===== src/rtl/wb_pkg.sv =====
// Shared widths, FSM encoding and constants for the CPU-side Wishbone initiator.
package wb_pkg;

  localparam int WB_DW = 32;
  localparam int WB_AW = 32;
  localparam int WB_SW = WB_DW / 8;

  typedef enum logic [1:0] {
    IDLE = 2'd0,
    BUS  = 2'd1,
    HOLD = 2'd2
  } wb_state_e;

  localparam logic [WB_DW-1:0] WB_ERR_DATA = 32'hDEAD_BEEF;
  localparam logic [WB_SW-1:0] SEL_ALL     = '1;

endpackage


===== src/rtl/wb_ack_watchdog.sv =====
// Saturating ack watchdog: counts enabled cycles since clear; expired once TIMEOUT-1 is reached.
module wb_ack_watchdog #(
  parameter int TIMEOUT = 64
) (
  input  logic clk,
  input  logic rst,
  input  logic clr,
  input  logic en,
  output logic expired
);

  localparam int CW = $clog2(TIMEOUT) + 1;
  localparam logic [CW-1:0] LIMIT = CW'(TIMEOUT - 1);

  logic [CW-1:0] cnt;

  always_ff @(posedge clk or posedge rst) begin
    if (rst) begin
      cnt <= '0;
    end else if (clr) begin
      cnt <= '0;
    end else if (en && (cnt != {CW{1'b1}})) begin
      cnt <= cnt + 1'b1;
    end
  end

  assign expired = (cnt >= LIMIT);

endmodule


===== src/rtl/cpu_wb_master.sv =====
// CPU level-handshake request -> single Wishbone classic cycle; strobe 1 cycle after request, ready 1 cycle after ack.
// Ready is held until the CPU drops its request; WB_TIMEOUT_EN adds an ack watchdog with bus_err/ERR_DATA.
module cpu_wb_master
  import wb_pkg::*;
#(
  parameter int            DW       = WB_DW,
  parameter int            AW       = WB_AW,
  parameter int            TIMEOUT  = 64,
  parameter logic [DW-1:0] ERR_DATA = DW'(WB_ERR_DATA)
) (
  input  logic            clk,
  input  logic            rst,
  input  logic            cpu_req,
  input  logic            cpu_we,
  input  logic [AW-1:0]   cpu_addr,
  input  logic [DW-1:0]   cpu_wdata,
  output logic [DW-1:0]   cpu_rdata,
  output logic            cpu_ready,
  output logic [AW-1:0]   m_adr_o,
  output logic [DW-1:0]   m_dat_o,
  input  logic [DW-1:0]   m_dat_i,
  output logic [DW/8-1:0] m_sel_o,
  output logic            m_we_o,
  output logic            m_stb_o,
  input  logic            m_ack_i,
  output logic            bus_err
);

  localparam int SW = DW / 8;

  wb_state_e       state_q, state_n;
  logic [AW-1:0]   adr_n;
  logic [DW-1:0]   dat_n, rdata_n;
  logic [SW-1:0]   sel_n;
  logic            we_n, stb_n, ready_n, err_q, err_n, abort_q, abort_n;
  logic            accept, wd_expired, abort_now;

  assign accept = (state_q == IDLE) && cpu_req && !cpu_ready;

`ifdef WB_TIMEOUT_EN
  wb_ack_watchdog #(.TIMEOUT(TIMEOUT)) u_wdog (
    .clk     (clk),
    .rst     (rst),
    .clr     (accept),
    .en      ((state_q == BUS) && !m_ack_i),
    .expired (wd_expired)
  );
`else
  logic unused_cfg;
  assign unused_cfg = TIMEOUT[0];
  assign wd_expired = 1'b0;
`endif

  always_ff @(posedge clk or posedge rst) begin
    if (rst) begin
      state_q   <= IDLE;
      m_adr_o   <= '0;
      m_dat_o   <= '0;
      m_sel_o   <= '0;
      m_we_o    <= 1'b0;
      m_stb_o   <= 1'b0;
      cpu_rdata <= '0;
      cpu_ready <= 1'b0;
      err_q     <= 1'b0;
      abort_q   <= 1'b0;
    end else begin
      state_q   <= state_n;
      m_adr_o   <= adr_n;
      m_dat_o   <= dat_n;
      m_sel_o   <= sel_n;
      m_we_o    <= we_n;
      m_stb_o   <= stb_n;
      cpu_rdata <= rdata_n;
      cpu_ready <= ready_n;
      err_q     <= err_n;
      abort_q   <= abort_n;
    end
  end

  // A request dropped mid-cycle still finishes on the bus but never raises ready.
  assign abort_now = abort_q || !cpu_req;

  always_comb begin
    state_n = state_q;
    adr_n   = m_adr_o;
    dat_n   = m_dat_o;
    sel_n   = m_sel_o;
    we_n    = m_we_o;
    stb_n   = m_stb_o;
    rdata_n = cpu_rdata;
    ready_n = cpu_ready;
    err_n   = err_q;
    abort_n = abort_q;
    case (state_q)
      IDLE: begin
        if (accept) begin
          adr_n   = cpu_addr;
          dat_n   = cpu_wdata;
          we_n    = cpu_we;
          sel_n   = {SW{1'b1}};
          stb_n   = 1'b1;
          err_n   = 1'b0;
          abort_n = 1'b0;
          state_n = BUS;
        end
      end
      BUS: begin
        abort_n = abort_now;
        // Ack beats a watchdog expiry landing on the same cycle.
        if (m_ack_i || wd_expired) begin
          stb_n = 1'b0;
          if (!m_we_o) rdata_n = m_ack_i ? m_dat_i : ERR_DATA;
          if (!m_ack_i) err_n = 1'b1;
          if (abort_now) begin
            state_n = IDLE;
          end else begin
            ready_n = 1'b1;
            state_n = HOLD;
          end
        end
      end
      HOLD: begin
        if (!cpu_req) begin
          ready_n = 1'b0;
          state_n = IDLE;
        end
      end
      default: state_n = IDLE;
    endcase
  end

  assign bus_err = err_q;

endmodule


===== config.mk =====
export PLATFORM = asap7
export DESIGN_NAME = cpu_wb_master
export DESIGN_NICKNAME = d
export VERILOG_FILES = /design/src/rtl/wb_pkg.sv /design/src/rtl/wb_ack_watchdog.sv /design/src/rtl/cpu_wb_master.sv
export SDC_FILE = /design/constraint.sdc
export NUM_CORES = 1
export LEC_CHECK = 0
export BUFFER_PORTS_ARGS = -buffer_cell BUFx4_ASAP7_75t_R
export CELL_PAD_IN_SITES_DETAIL_PLACEMENT = 1
export CELL_PAD_IN_SITES_GLOBAL_PLACEMENT = 1
export CORE_MARGIN = 1
export CORE_UTILIZATION = 35
export CORNER = BC
export CTS_CLUSTER_SIZE = 28
export DETAILED_ROUTE_END_ITERATION = 7
export PLACE_DENSITY_LB_ADDON = 0.1
export SLEW_MARGIN = 20
export SYNTH_ARGS = -nofsm -noshare
export SYNTH_HDL_FRONTEND = slang
export SYNTH_HIERARCHICAL = 1
export SYNTH_MINIMUM_KEEP_SIZE = 0
export SYNTH_SLANG_ARGS = --single-unit

===== constraint.sdc =====
# times in ps, capacitances in fF
create_clock -name clk -period 190 [get_ports clk]
set_input_delay 19 -clock clk [delete_from_list [all_inputs] [get_ports clk]]
set_output_delay 19 -clock clk [all_outputs]
set_load 3 [all_outputs]

# Word level (Yosys, flattened, before mapping)
# Index checks and enable logic that the tools add are counted.
[op_classes]
reduce_logical = 14
n_bitwise = 1
mux = 14
eq_ne = 6
[op_table]
columns = ["op", "count"]
rows = [
  ["AND reduction 3 bit", 3],
  ["2-to-1 mux 2 bit", 4],
  ["inequality test 2 bit, second input constant", 4],
  ["2-to-1 mux 1 bit", 6],
  ["case mux 1 bit (2 select lines)", 3],
  ["case mux 2 bit (3 select lines)", 1],
  ["AND reduction 2 bit", 2],
  ["AND reduction 4 bit", 1],
  ["nonzero test 2 bit", 2],
  ["== test 2 x 1 -> 1 bit, second input constant", 1],
  ["== test 2 bit, second input constant", 1],
  ["logical AND 1 bit", 2],
  ["zero test 1 bit", 2],
  ["zero test 2 bit", 1],
  ["logical OR 1 bit", 1],
  ["inverter 1 bit", 1],
]
[word_totals]
output_inout_bits = 104
ff_bits = 103
in_bits = 101

# Logic depth before layout (Yosys ltp)
# Gate-level depths: netlist of the first run.
[depth]
depth_word = 5
mapped_depth = 6
mapped_depth_nobuf = 3

# Worst setup path before layout of the first run
# OpenSTA, ideal clock, no wires.
[synth_path]
kind = "reg-to-reg"
start = "reg state_q[1]"
end = "reg m_adr_o[0]"
path_stages_with_launch = 7
required_ps = 175.4
setup_slack_ps = 30.6
path_buffers = 3
t_arrival_ps = 144.8
cell_sequence = "DFFASRHQNx1 -> BUFx6f -> AND4x2 -> BUFx6f -> BUFx6f -> OR2x2 -> OA21x2"
[synth_between]
elab_chain_cells = 4
[synth_lines]
columns = ["element", "line_no", "rtl"]
rows = [
  ["start: declaration", "cpu_wb_master.sv:31", "wb_state_e state_q, state_n;"],
  ["start signal: assignment", "cpu_wb_master.sv:67", "state_q <= state_n;"],
  ["zero test 2 bit *", "cpu_wb_master.sv:38, cpu_wb_master.sv:94", ""],
  ["logical AND 1 bit (2 in series)", "cpu_wb_master.sv:38", "assign accept = (state_q == IDLE) && cpu_req && !cpu_ready;"],
  ["AND reduction 2 bit (no source line) *", "--", ""],
  ["end signal: assignment", "cpu_wb_master.sv:68", "m_adr_o <= adr_n;"],
  ["end: declaration", "cpu_wb_master.sv:19", "output logic [AW-1:0] m_adr_o,"],
]
# Every way passes the cells marked *; elsewhere a longest branch is shown, timed or not.
# A chain may end at the register's enable or synchronous reset.

# Final worst setup path of the first run
[layout_path]
start = "reg state_q[0]"
end = "reg cpu_rdata[8]"
[layout_between]
elab_chain_cells = 2
[layout_lines]
columns = ["element", "line_no", "rtl"]
rows = [
  ["== test 2 x 1 -> 1 bit", "cpu_wb_master.sv:94", "case (state_q)"],
  ["AND reduction 3 bit (no source line)", "--", ""],
  ["end signal: assignment", "cpu_wb_master.sv:73", "cpu_rdata <= rdata_n;"],
  ["end: declaration", "cpu_wb_master.sv:17", "output logic [DW-1:0] cpu_rdata,"],
]
# No other way between the ends.

==> results.tsv, run 1 <==
stage	metric	value	unit
critical_path	CP Cell Sequence	BUFx10 -> INVx2 -> AND4x1 -> BUFx6f -> OA21x2	
critical_path	Critical Path Source Type	flop	
critical_path	Worst path slowest cell	DFFASRHQNx1	
placement	post-placement setup slack	5.432	ps
die	std cell rows	51	
power	power density over the cells	46410	nW/um2
drt	Routed wire per std cell	1.934	um
timing	Slew @ Worst Pin	60.70	ps
die	DIE HEIGHT	15.86	um
global_route	Overflow after GRT	0	
die	Die X	15.86	um
min_path	worst hold path depth	3	
global_route	vias in the first global route	6033	
global_route	first-pass GRT wire length	3018	um
status	status	finished, final reports clean	
logic_synthesis	synthesized netlist cell count	454	
timing	final hold vios	0	
drt	First DRT Iteration DRCs	125	
clock_network	H-tree depth	3	
logic_synthesis	area leader, netlist	DFFASRHQNx1	
final_layout	Final #Nets	990	
clock_network	CTS buffer count	9	
clock_network	TritonCTS clock tree	done	
drt	final wirelength	1926	um
final_layout	Area Overhead vs Synth	58.43	%
critical_path	max incr delay on CP	53	ps
drt	via/cell ratio	5.789	
critical_path	data arrival time of the worst path	219	ps
placement	dpl hpwl	1269	um
die	Starting Density	0.3532	
placement	placed insts	843	
final_layout	n_diodes	0	
timing	fin crit period	181.8	ps
die	Boundary Pins	205	
critical_path	cell depth of the worst flop-to-flop path	5	
timing	Worst slew margin	0.8103	
drt	post-route DRC violation count	0	
timing	Worst Skew	2.374	ps
timing	setup ws final	8.151	ps
logic_synthesis	Yosys Warn Count	32	
critical_path	largest fanout on the critical path	32	
logic_synthesis	Post-Syn Area per Cell	0.1481	um2
die	core area	190.4	um2
global_route	largest net degree at the start of global routing	48	
timing	Final setup violation count	0	
timing	Peak Freq	5499	MHz
logic_synthesis	largest cells by area after synthesis	DFFASRHQNx1, OA21x2, OR2x2, INVx1, OR4x1	
timing	Final Cycle Share	0.9571	
clock_network	CTS sink cnt	103	
clock_network	root buf cell	BUFx4	
final_layout	multi-input combinational cell area	20.78	um2
logic_synthesis	Seq/Total Area, Yosys	0.5807	
final_layout	share of layout cells above drive strength 1	0.6074	
logic_synthesis	Yosys top cell area share	0.5807	
clock_network	clk slew on worst S/H paths	24	ps
clock_network	Longest Clk Path Bufs	2	
clock_network	postcts setup bufs	0	
timing	RSZ-0062 raised after global routing	false	
global_route	GRT Util Overall	0.09447	
final_layout	Layout fillers	1449	
clock_network	Clock Latency Late Sink	48	ps
drt	Antenna Nets Post-Route	0	
final_layout	Design Area, Final	106.5	um2
logic_synthesis	Distinct cells, synth	19	
final_layout	sequential cell area	39.05	um2
power	Leakage	58.67	nW
timing	setup_tns	0	ps
critical_path	CP Capture Type	flop	
placement	Area after DPL	94.38	um2
drt	drt first pass iters	4	
placement	PortBufs	203	
final_layout	post-layout util	0.5597	
critical_path	Critical Path RT	227	ps
drt	via count	5766	
final_layout	non-filler cells in the finished layout	996	
timing	fin. max-slew vios	0	
placement	routability cong.	0.5687	
critical_path	CP Class	flop to flop	
logic_synthesis	Post-Syn Area	67.24	um2
logic_synthesis	Yosys reg bits	103	
power	maximum VDD drop	8.685	mV
die	die area	251.5	um2
min_path	hold crit path type	primary input to flop	
run	maxcap violations	0	
[synthesized netlist by cell type]
master,count
AOI211x1,1
OR3x1,1
BUFx2,21
BUFx3,6
TIEHIx1,1
TIELOx1,1
AND4x2,1
AO21x1,2
AND4x1,3
OA211x2,2
OA21x2,100
OR2x2,66
BUFx6f,5
NAND2x1,3
AND2x2,1
DFFASRHQNx1,103
AND3x1,1
INVx1,104
OR4x1,32
[flip-flops by register name (all words and copies together) (netlist names), 2 cells and up]
name,count
m_dat_o,32
cpu_rdata,32
m_adr_o,32
state_q,2
[final timing paths]
path	from	endpoint	slack (ps)
worst max-delay path	state_q[0]	cpu_rdata[8]	8
worst min-delay path	m_dat_i[31]	cpu_rdata[31]	4
worst max register to register	state_q[0]	cpu_rdata[8]	8
worst min register to register	abort_q	abort_q	49
max in group asynchronous	rst	cpu_ready	127
min in group asynchronous	rst	m_dat_o[19]	8
[kinds of logic after synthesis]
kind of cell	Yosys count	share of synthesized area
compound gates	105	0.1605
buf+inv	136	0.1091
flops	103	0.5807
other cells	2	0.001301
simple gates	108	0.1485
[cell type report]
cell class	instances	share of cell area
Timing Repair Buffer	354	0.3055
Tie cell	104	0.04270
Inverter	104	0.04311
Multi-Input combinational cell	213	0.1950
Clock inverter	1	0.0006843
Clock buffer	15	0.01861
Tap cell	102	0.02792
Sequential cell	103	0.3665
[metrics by stage]
stage          hold WS (ps)  power [mW]
6_report              3.606       4.945
5_1_grt              0.7671       5.106
4_1_cts               2.157       4.942
3_5_place_dp          34.84       4.352
3_3_place_gp          35.03       4.324
2_1_floorplan         18.54       3.433
[placed cells by master, fill, tap and decap left out]
| master | count |
|---|---|
| DFFASRHQNx1 | 103 |
| INVx3 | 1 |
| AO21x1 | 2 |
| OR4x1 | 32 |
| INVx1 | 101 |
| NAND2x1 | 3 |
| AND4x1 | 3 |
| OA211x2 | 2 |
| TIEHIx1 | 103 |
| BUFx2 | 137 |
| BUFx10 | 1 |
| TIELOx1 | 1 |
| OR2x2 | 66 |
| OA21x2 | 100 |
| BUFx12 | 2 |
| AND2x2 | 1 |
| INVx2 | 3 |
| AND4x2 | 1 |
| AND3x1 | 1 |
| AOI211x1 | 1 |
| BUFx6f | 8 |
| OR3x1 | 1 |
| BUFx4 | 213 |
| BUFx3 | 5 |
| BUFx8 | 3 |
[metal layers]
| layer | wire (um) | vias up | global-route usage |
|---|---|---|---|
| M1 | - | 2175 | - |
| M2 | 701 | 3159 | 0.1933 |
| M3 | 951 | 308 | 0.1988 |
| M4 | 159 | 124 | 0.03371 |
| M5 | 113 | 0 | 0.03635 |
| M6 | 0 | 0 | 0 |
| M7 | 0 | - | 0 |
[worst max-delay path, delay by kind of cell, from the launching register on]
family,cells,cell delay (ps)
buf+inv,3,60
flops,1,53
compound gates,1,23
simple gates,1,26
[report_power, final]
group | internal [mW] | switching (mW)
sequential | 1.45 | 0.130
clock | 0.265 | 0.271
combinational | 1.57 | 1.26
[repair_timing]
| action | CTS | global route |
|---|---|---|
| endpoints found under the setup margin | 1 | 33 |
| resized for setup | 0 | 3 |
| hold buffers | 135 | 0 |
| cloned | 1 | 1 |
| endpoints found under the hold margin | 80 | 0 |
No activity file was read; power rests on OpenSTA's default activity.
==> inputs of run 2 (changes only) <==
--- a/config.mk
+++ b/config.mk
@@ -13,7 +13,7 @@
 export CORNER = BC
 export CTS_CLUSTER_SIZE = 28
 export DETAILED_ROUTE_END_ITERATION = 7
-export PLACE_DENSITY_LB_ADDON = 0.1
+export PLACE_DENSITY_LB_ADDON = 0.12
 export SLEW_MARGIN = 20
 export SYNTH_ARGS = -nofsm -noshare
 export SYNTH_HDL_FRONTEND = slang
==> run 2 against run 1 <==
Effect of this change: first-iteration DRC count down 7.2%; clock power down 14%; setup slack worse by 0.30 ps; routed wire length down 2.4%; register-to-register slack about the same; global-route usage down 0.19 points.
==> results.tsv, run 2 (synthesis results as in run 1) <==
stage	metric	value	unit
timing	Worst Skew	3.251	ps
power	Overall Power	4.849	mW
clock_network	CTS sink cnt	103	
clock_network	clk slew on worst S/H paths	22	ps
critical_path	data arrival time of the worst path	217	ps
final_layout	Final #Nets	988	
critical_path	cell depth of the worst flop-to-flop path	5	
die	Die X	15.86	um
timing	Slew @ Worst Pin	96.82	ps
critical_path	CP Class	flop to flop	
timing	RSZ-0062 raised after global routing	false	
clock_network	TritonCTS clock tree	done	
placement	dpl hpwl	1267	um
critical_path	R2R Setup Slk	8	ps
critical_path	R2R Path End	cpu_rdata[12]	
clock_network	Longest Clk Path Bufs	2	
timing	fin crit period	182.1	ps
critical_path	max incr delay on CP	48	ps
power	power density over the cells	45800	nW/um2
drt	via/cell ratio	5.815	
global_route	GRT busiest layer	M2	
timing	Final Cycle Share	0.9587	
global_route	GRT M2 Usage	0.1994	
final_layout	Layout fillers	1411	
final_layout	share of layout cells above drive strength 1	0.6034	
final_layout	n_diodes	0	
drt	First DRT Iteration DRCs	116	
timing	Worst slew margin	0.6974	
timing	final hold vios	0	
clock_network	root buf cell	BUFx4	
global_route	first-pass GRT wire length	2957	um
min_path	hold crit path type	primary input to flop	
clock_network	Clock Latency Late Sink	48	ps
die	die area	251.5	um2
global_route	largest net degree at the start of global routing	63	
timing	Final setup violation count	0	
drt	drt first pass iters	2	
final_layout	most common cell after layout, fill and taps aside	BUFx4	
drt	Antenna Nets Post-Route	0	
global_route	Overflow after GRT	0	
critical_path	Critical Path Source Type	flop	
final_layout	Area Overhead vs Synth	57.44	%
timing	setup_tns	0	ps
final_layout	commonest cells after routing, fill and taps aside	BUFx4, BUFx2, INVx1, DFFASRHQNx1, TIEHIx1	
global_route	grt M3 use	0.1867	
placement	routability cong.	0.5444	
global_route	vias in the first global route	5945	
placement	PortBufs	203	
critical_path	worst setup path startpoint	state_q[0]	
die	Starting Density	0.3532	
critical_path	crit path to	cpu_rdata[12]	
power	Leakage	58.05	nW
die	DIE HEIGHT	15.86	um
drt	Routed wire per std cell	1.895	um
die	core area	190.4	um2
global_route	M4 Use GR	0.03641	
critical_path	CP Capture Type	flop	
status	status	finished, final reports clean	
drt	final wirelength	1880	um
critical_path	Worst path slowest cell	DFFASRHQNx1	
final_layout	Largest regs	cpu_rdata (32), m_adr_o (32), m_dat_o (32)	
run	maxcap violations	0	
power	maximum VDD drop	8.783	mV
critical_path	largest fanout on the critical path	32	
clock_network	H-tree depth	3	
clock_network	postcts setup bufs	0	
drt	post-route DRC violation count	0	
die	std cell rows	51	
critical_path	Critical Path RT	225	ps
die	Boundary Pins	205	
timing	Peak Freq	5490	MHz
timing	fin. max-slew vios	0	
global_route	GRT Util Overall	0.09257	
clock_network	CTS buffer count	9	
critical_path	most used cell, CP	BUFx6f	
critical_path	reg2reg start	state_q[0]	
drt	via count	5768	
critical_path	CP Cell Sequence	BUFx6f -> INVx1 -> AND4x1 -> BUFx6f -> OA21x2	
## run 2: how the worst min path moves through the flow
stage	from	endpoint	depth (start not counted)	slack (ps)
final	m_dat_i[4]	cpu_rdata[4]	3	4
after global routing	m_dat_i[23]	cpu_rdata[23]	3	1
after CTS	m_dat_i[8]	cpu_rdata[8]	3	3
after detailed placement	cpu_wdata[4]	m_dat_o[4]	2	41
after global placement	cpu_addr[9]	m_adr_o[9]	2	41
after floorplan	cpu_req	state_q[1]	1	19
## run 2: through the flow
| stage | std cells | setup slack, ps | utilization | instance area [um2] | hold WS (ps) |
|---|---|---|---|---|---|
| finish | 992 | 7.856 | 0.5561 | 105.9 | 4.267 |
| CTS | 991 | 4.760 | 0.5556 | 105.8 | 2.916 |
| floorplan | 556 | 30.55 | - | 71.72 | 18.54 |
| detailed placement | 843 | 17.12 | 0.4955 | 94.32 | 40.87 |
| global placement | 843 | 19.61 | 0.4955 | 94.32 | 40.80 |
| global route | 992 | 3.667 | 0.5561 | 105.9 | 1.228 |
## run 2: layout make-up
class                      instances  area (um2)  share of cell area
tap                              102       2.974             0.02810
sequential                       103       39.05              0.3688
timing repair buffer             352       32.31              0.3052
tie                              104       4.549             0.04297
clock buffer                      14       1.648             0.01556
inverter                         104       4.564             0.04311
multi-input combinational        213       20.78              0.1963
## run 2: per-layer routing
layer	vias to the layer above	part of all wire	routed length, um
M1	2169	-	-
M2	3111	0.37	694
M3	365	0.47	892
M4	123	0.096	181
M5	0	0.059	111
M6	0	0	0
M7	-	0	0
## run 2: report_power, final
group	switching [mW]	leakage, nW	internal (mW)	total (mW)
registers	0.127	12.6	1.45	1.58
logic	1.25	44.1	1.56	2.81
clock network	0.251	1.30	0.210	0.461
## run 2: critical path: cells and delay by family, from the launching register on
kind,cells,cell delay [ps]
AO/OA/AOI/OAI,1,22
flip-flops,1,48
buffers and inverters,3,62
AND/OR/NAND/NOR,1,27
## run 2: timing repair
action                                 4_1_cts  5_1_grt
setup endpoints to repair                    1        1
gates resized for setup                      1        2
hold buffers                               134        1
endpoints found under the hold margin      115        2
gates cloned                                 0        0
==> inputs of run 3 (changes only) <==
--- a/config.mk
+++ b/config.mk
@@ -9,7 +9,7 @@
 export CELL_PAD_IN_SITES_DETAIL_PLACEMENT = 1
 export CELL_PAD_IN_SITES_GLOBAL_PLACEMENT = 1
 export CORE_MARGIN = 1
-export CORE_UTILIZATION = 35
+export CORE_UTILIZATION = 39
 export CORNER = BC
 export CTS_CLUSTER_SIZE = 28
 export DETAILED_ROUTE_END_ITERATION = 7
==> constraint.sdc (replaced) <==
# times in ps, capacitances in fF
create_clock -name clk -period 197 [get_ports clk]
set_input_delay 19.7 -clock clk [delete_from_list [all_inputs] [get_ports clk]]
set_output_delay 19.7 -clock clk [all_outputs]
set_load 3 [all_outputs]
==> run 3 against run 2 <==
Effect of this change: hold slack worse by 0.57 ps; global-route usage is 1.4 points higher; sequential share of layout area grew 0.20 points; critical path type unchanged; fmax grew 1.1%; largest cell class unchanged; clock-buffer cell count unchanged; via count down 0.81%; power down 3.1%; routed wire length is 3.1% higher; design area fell by 0.54%.
==> results.tsv, run 3 (synthesis results as in run 1) <==
stage	metric	value	unit
placement	PortBufs	203	
critical_path	largest fanout on the critical path	49	
drt	via count	5721	
timing	Slew @ Worst Pin	148.3	ps
clock_network	Longest Clk Path Bufs	2	
timing	setup_tns	0	ps
power	Net Sw Frac	0.3403	
final_layout	Area Overhead vs Synth	56.59	%
clock_network	Clock Latency Late Sink	48	ps
power	net switching power	1.599	mW
run	maxcap violations	0	
timing	final hold vios	0	
timing	fin. max-slew vios	0	
global_route	largest net degree at the start of global routing	104	
drt	M2 Routed Length	676	um
clock_network	CTS sink cnt	103	
critical_path	Critical Path RT	233	ps
drt	final wirelength	1938	um
clock_network	TritonCTS clock tree	done	
drt	DR WL M3	985	um
timing	Final setup violation count	0	
power	clock power share	0.100	
die	Starting Density	0.3970	
timing	Worst slew margin	0.5365	
global_route	vias in the first global route	6080	
timing	Peak Freq	5553	MHz
timing	Final Cycle Share	0.9142	
timing	hold_ws	3.694	ps
die	Boundary Pins	205	
drt	post-route DRC violation count	0	
final_layout	share of layout cells above drive strength 1	0.6020	
final_layout	most common cell after layout, fill and taps aside	BUFx4	
global_route	GRT Util Overall	0.1066	
drt	First DRT Iteration DRCs	141	
min_path	hold crit path type	primary input to asynchronous set/reset pin	
die	core area	169.4	um2
global_route	Overflow after GRT	0	
power	power density over the cells	44640	nW/um2
drt	drt first pass iters	3	
power	internal power	3.101	mW
die	std cell rows	48	
clock_network	post_cts resized	0	
timing	Worst Skew	2.505	ps
final_layout	post-layout util	0.6217	
critical_path	CP Class	flop to flop	
drt	Antenna Nets Post-Route	0	
drt	via/cell ratio	5.820	
placement	routability cong.	0.5472	
power	maximum VDD drop	9.923	mV
drt	M4 WL post-DR	170	um
final_layout	Largest regs	cpu_rdata (32), m_adr_o (32), m_dat_o (32)	
timing	fin crit period	180.1	ps
die	Die X	15.13	um
power	combinational share of power	0.573	
clock_network	H-tree depth	3	
die	die area	228.9	um2
clock_network	clk slew on worst S/H paths	21	ps
die	DIE HEIGHT	15.13	um
placement	dpl hpwl	1233	um
drt	Routed wire per std cell	1.972	um
timing	RSZ-0062 raised after global routing	false	
power	Flop pwr share	0.327	
power	Leakage	57.71	nW
critical_path	data arrival time of the worst path	216	ps
critical_path	CP Capture Type	flop	
clock_network	CTS buffer count	9	
status	status	finished, final reports clean	
final_layout	commonest cells after routing, fill and taps aside	BUFx4, BUFx2, INVx1, DFFASRHQNx1, TIEHIx1	
critical_path	Critical Path Source Type	flop	
clock_network	root buf cell	BUFx4	
final_layout	n_diodes	0	
global_route	first-pass GRT wire length	3088	um
final_layout	Final #Nets	983	
[run 3: cell types whose count changed in the layout (fill, tap and decap cells not counted), sizes merged]
cell,delta
BUF,-5
INV,+2
[run 3: cell type report]
cell class / count / area [um2]
Timing Repair Buffer: 347 / 31.73
Inverter: 104 / 4.564
Clock inverter: 2 / 0.1458
Tie cell: 104 / 4.549
Tap cell: 96 / 2.799
Clock buffer: 14 / 1.691
Fill cell: 1336 / 64.06
Multi-Input combinational cell: 213 / 20.78
Sequential cell: 103 / 39.05
[run 3: per-layer routing]
| metal | part of all wire | track usage |
|---|---|---|
| M5 | 0.055 | 0.04076 |
| M4 | 0.088 | 0.03967 |
| M7 | 0 | 0 |
| M3 | 0.51 | 0.2249 |
| M2 | 0.35 | 0.2149 |
| M6 | 0 | 0 |
[run 3: power groups by stage]
stage | sequential [mW] | combinational [mW] | clock (mW)
final | 1.54 | 2.69 | 0.469
after global routing | 1.56 | 2.80 | 0.498
after CTS | 1.53 | 2.69 | 0.474
after detailed placement | 1.56 | 2.62 | 0
after global placement | 1.55 | 2.60 | 0
after floorplan | 1.54 | 1.77 | 0
[run 3: final timing paths]
check	start	to	slack, ps	cells past startpoint
setup / recovery	cpu_ready	m_dat_o[17]	17	4
hold / removal	rst	m_dat_o[7]	4	3
setup reg to reg	cpu_ready	m_dat_o[17]	17	4
hold reg to reg	abort_q	abort_q	49	1
max in group asynchronous	rst	cpu_rdata[11]	153	3
min in group clk	m_dat_i[6]	cpu_rdata[6]	5	3
[run 3: timing repair]
item                                   CTS  global route
setup buffers                            0             0
hold buffers                           133             0
endpoints found under the hold margin   68             0
[run 3: worst max-delay path: stages (launching register included)]
cell,delay (ps)
DFFASRHQNx1,56
AND4x2,34
BUFx6f,23
OR2x2,24
OA21x2,16
[run 3: stage by stage]
stage / instances / total power, mW / area, um2 / setup WS (ps)
final: 983 / 4.700 / 105.3 / 16.90
after global routing: 983 / 4.856 / 105.3 / 10.77
after detailed placement: 834 / 4.182 / 93.76 / 29.28
after floorplan: 556 / 3.311 / 71.72 / 37.55
after global placement: 834 / 4.153 / 93.76 / 32.69
after CTS: 983 / 4.696 / 105.3 / 17.73
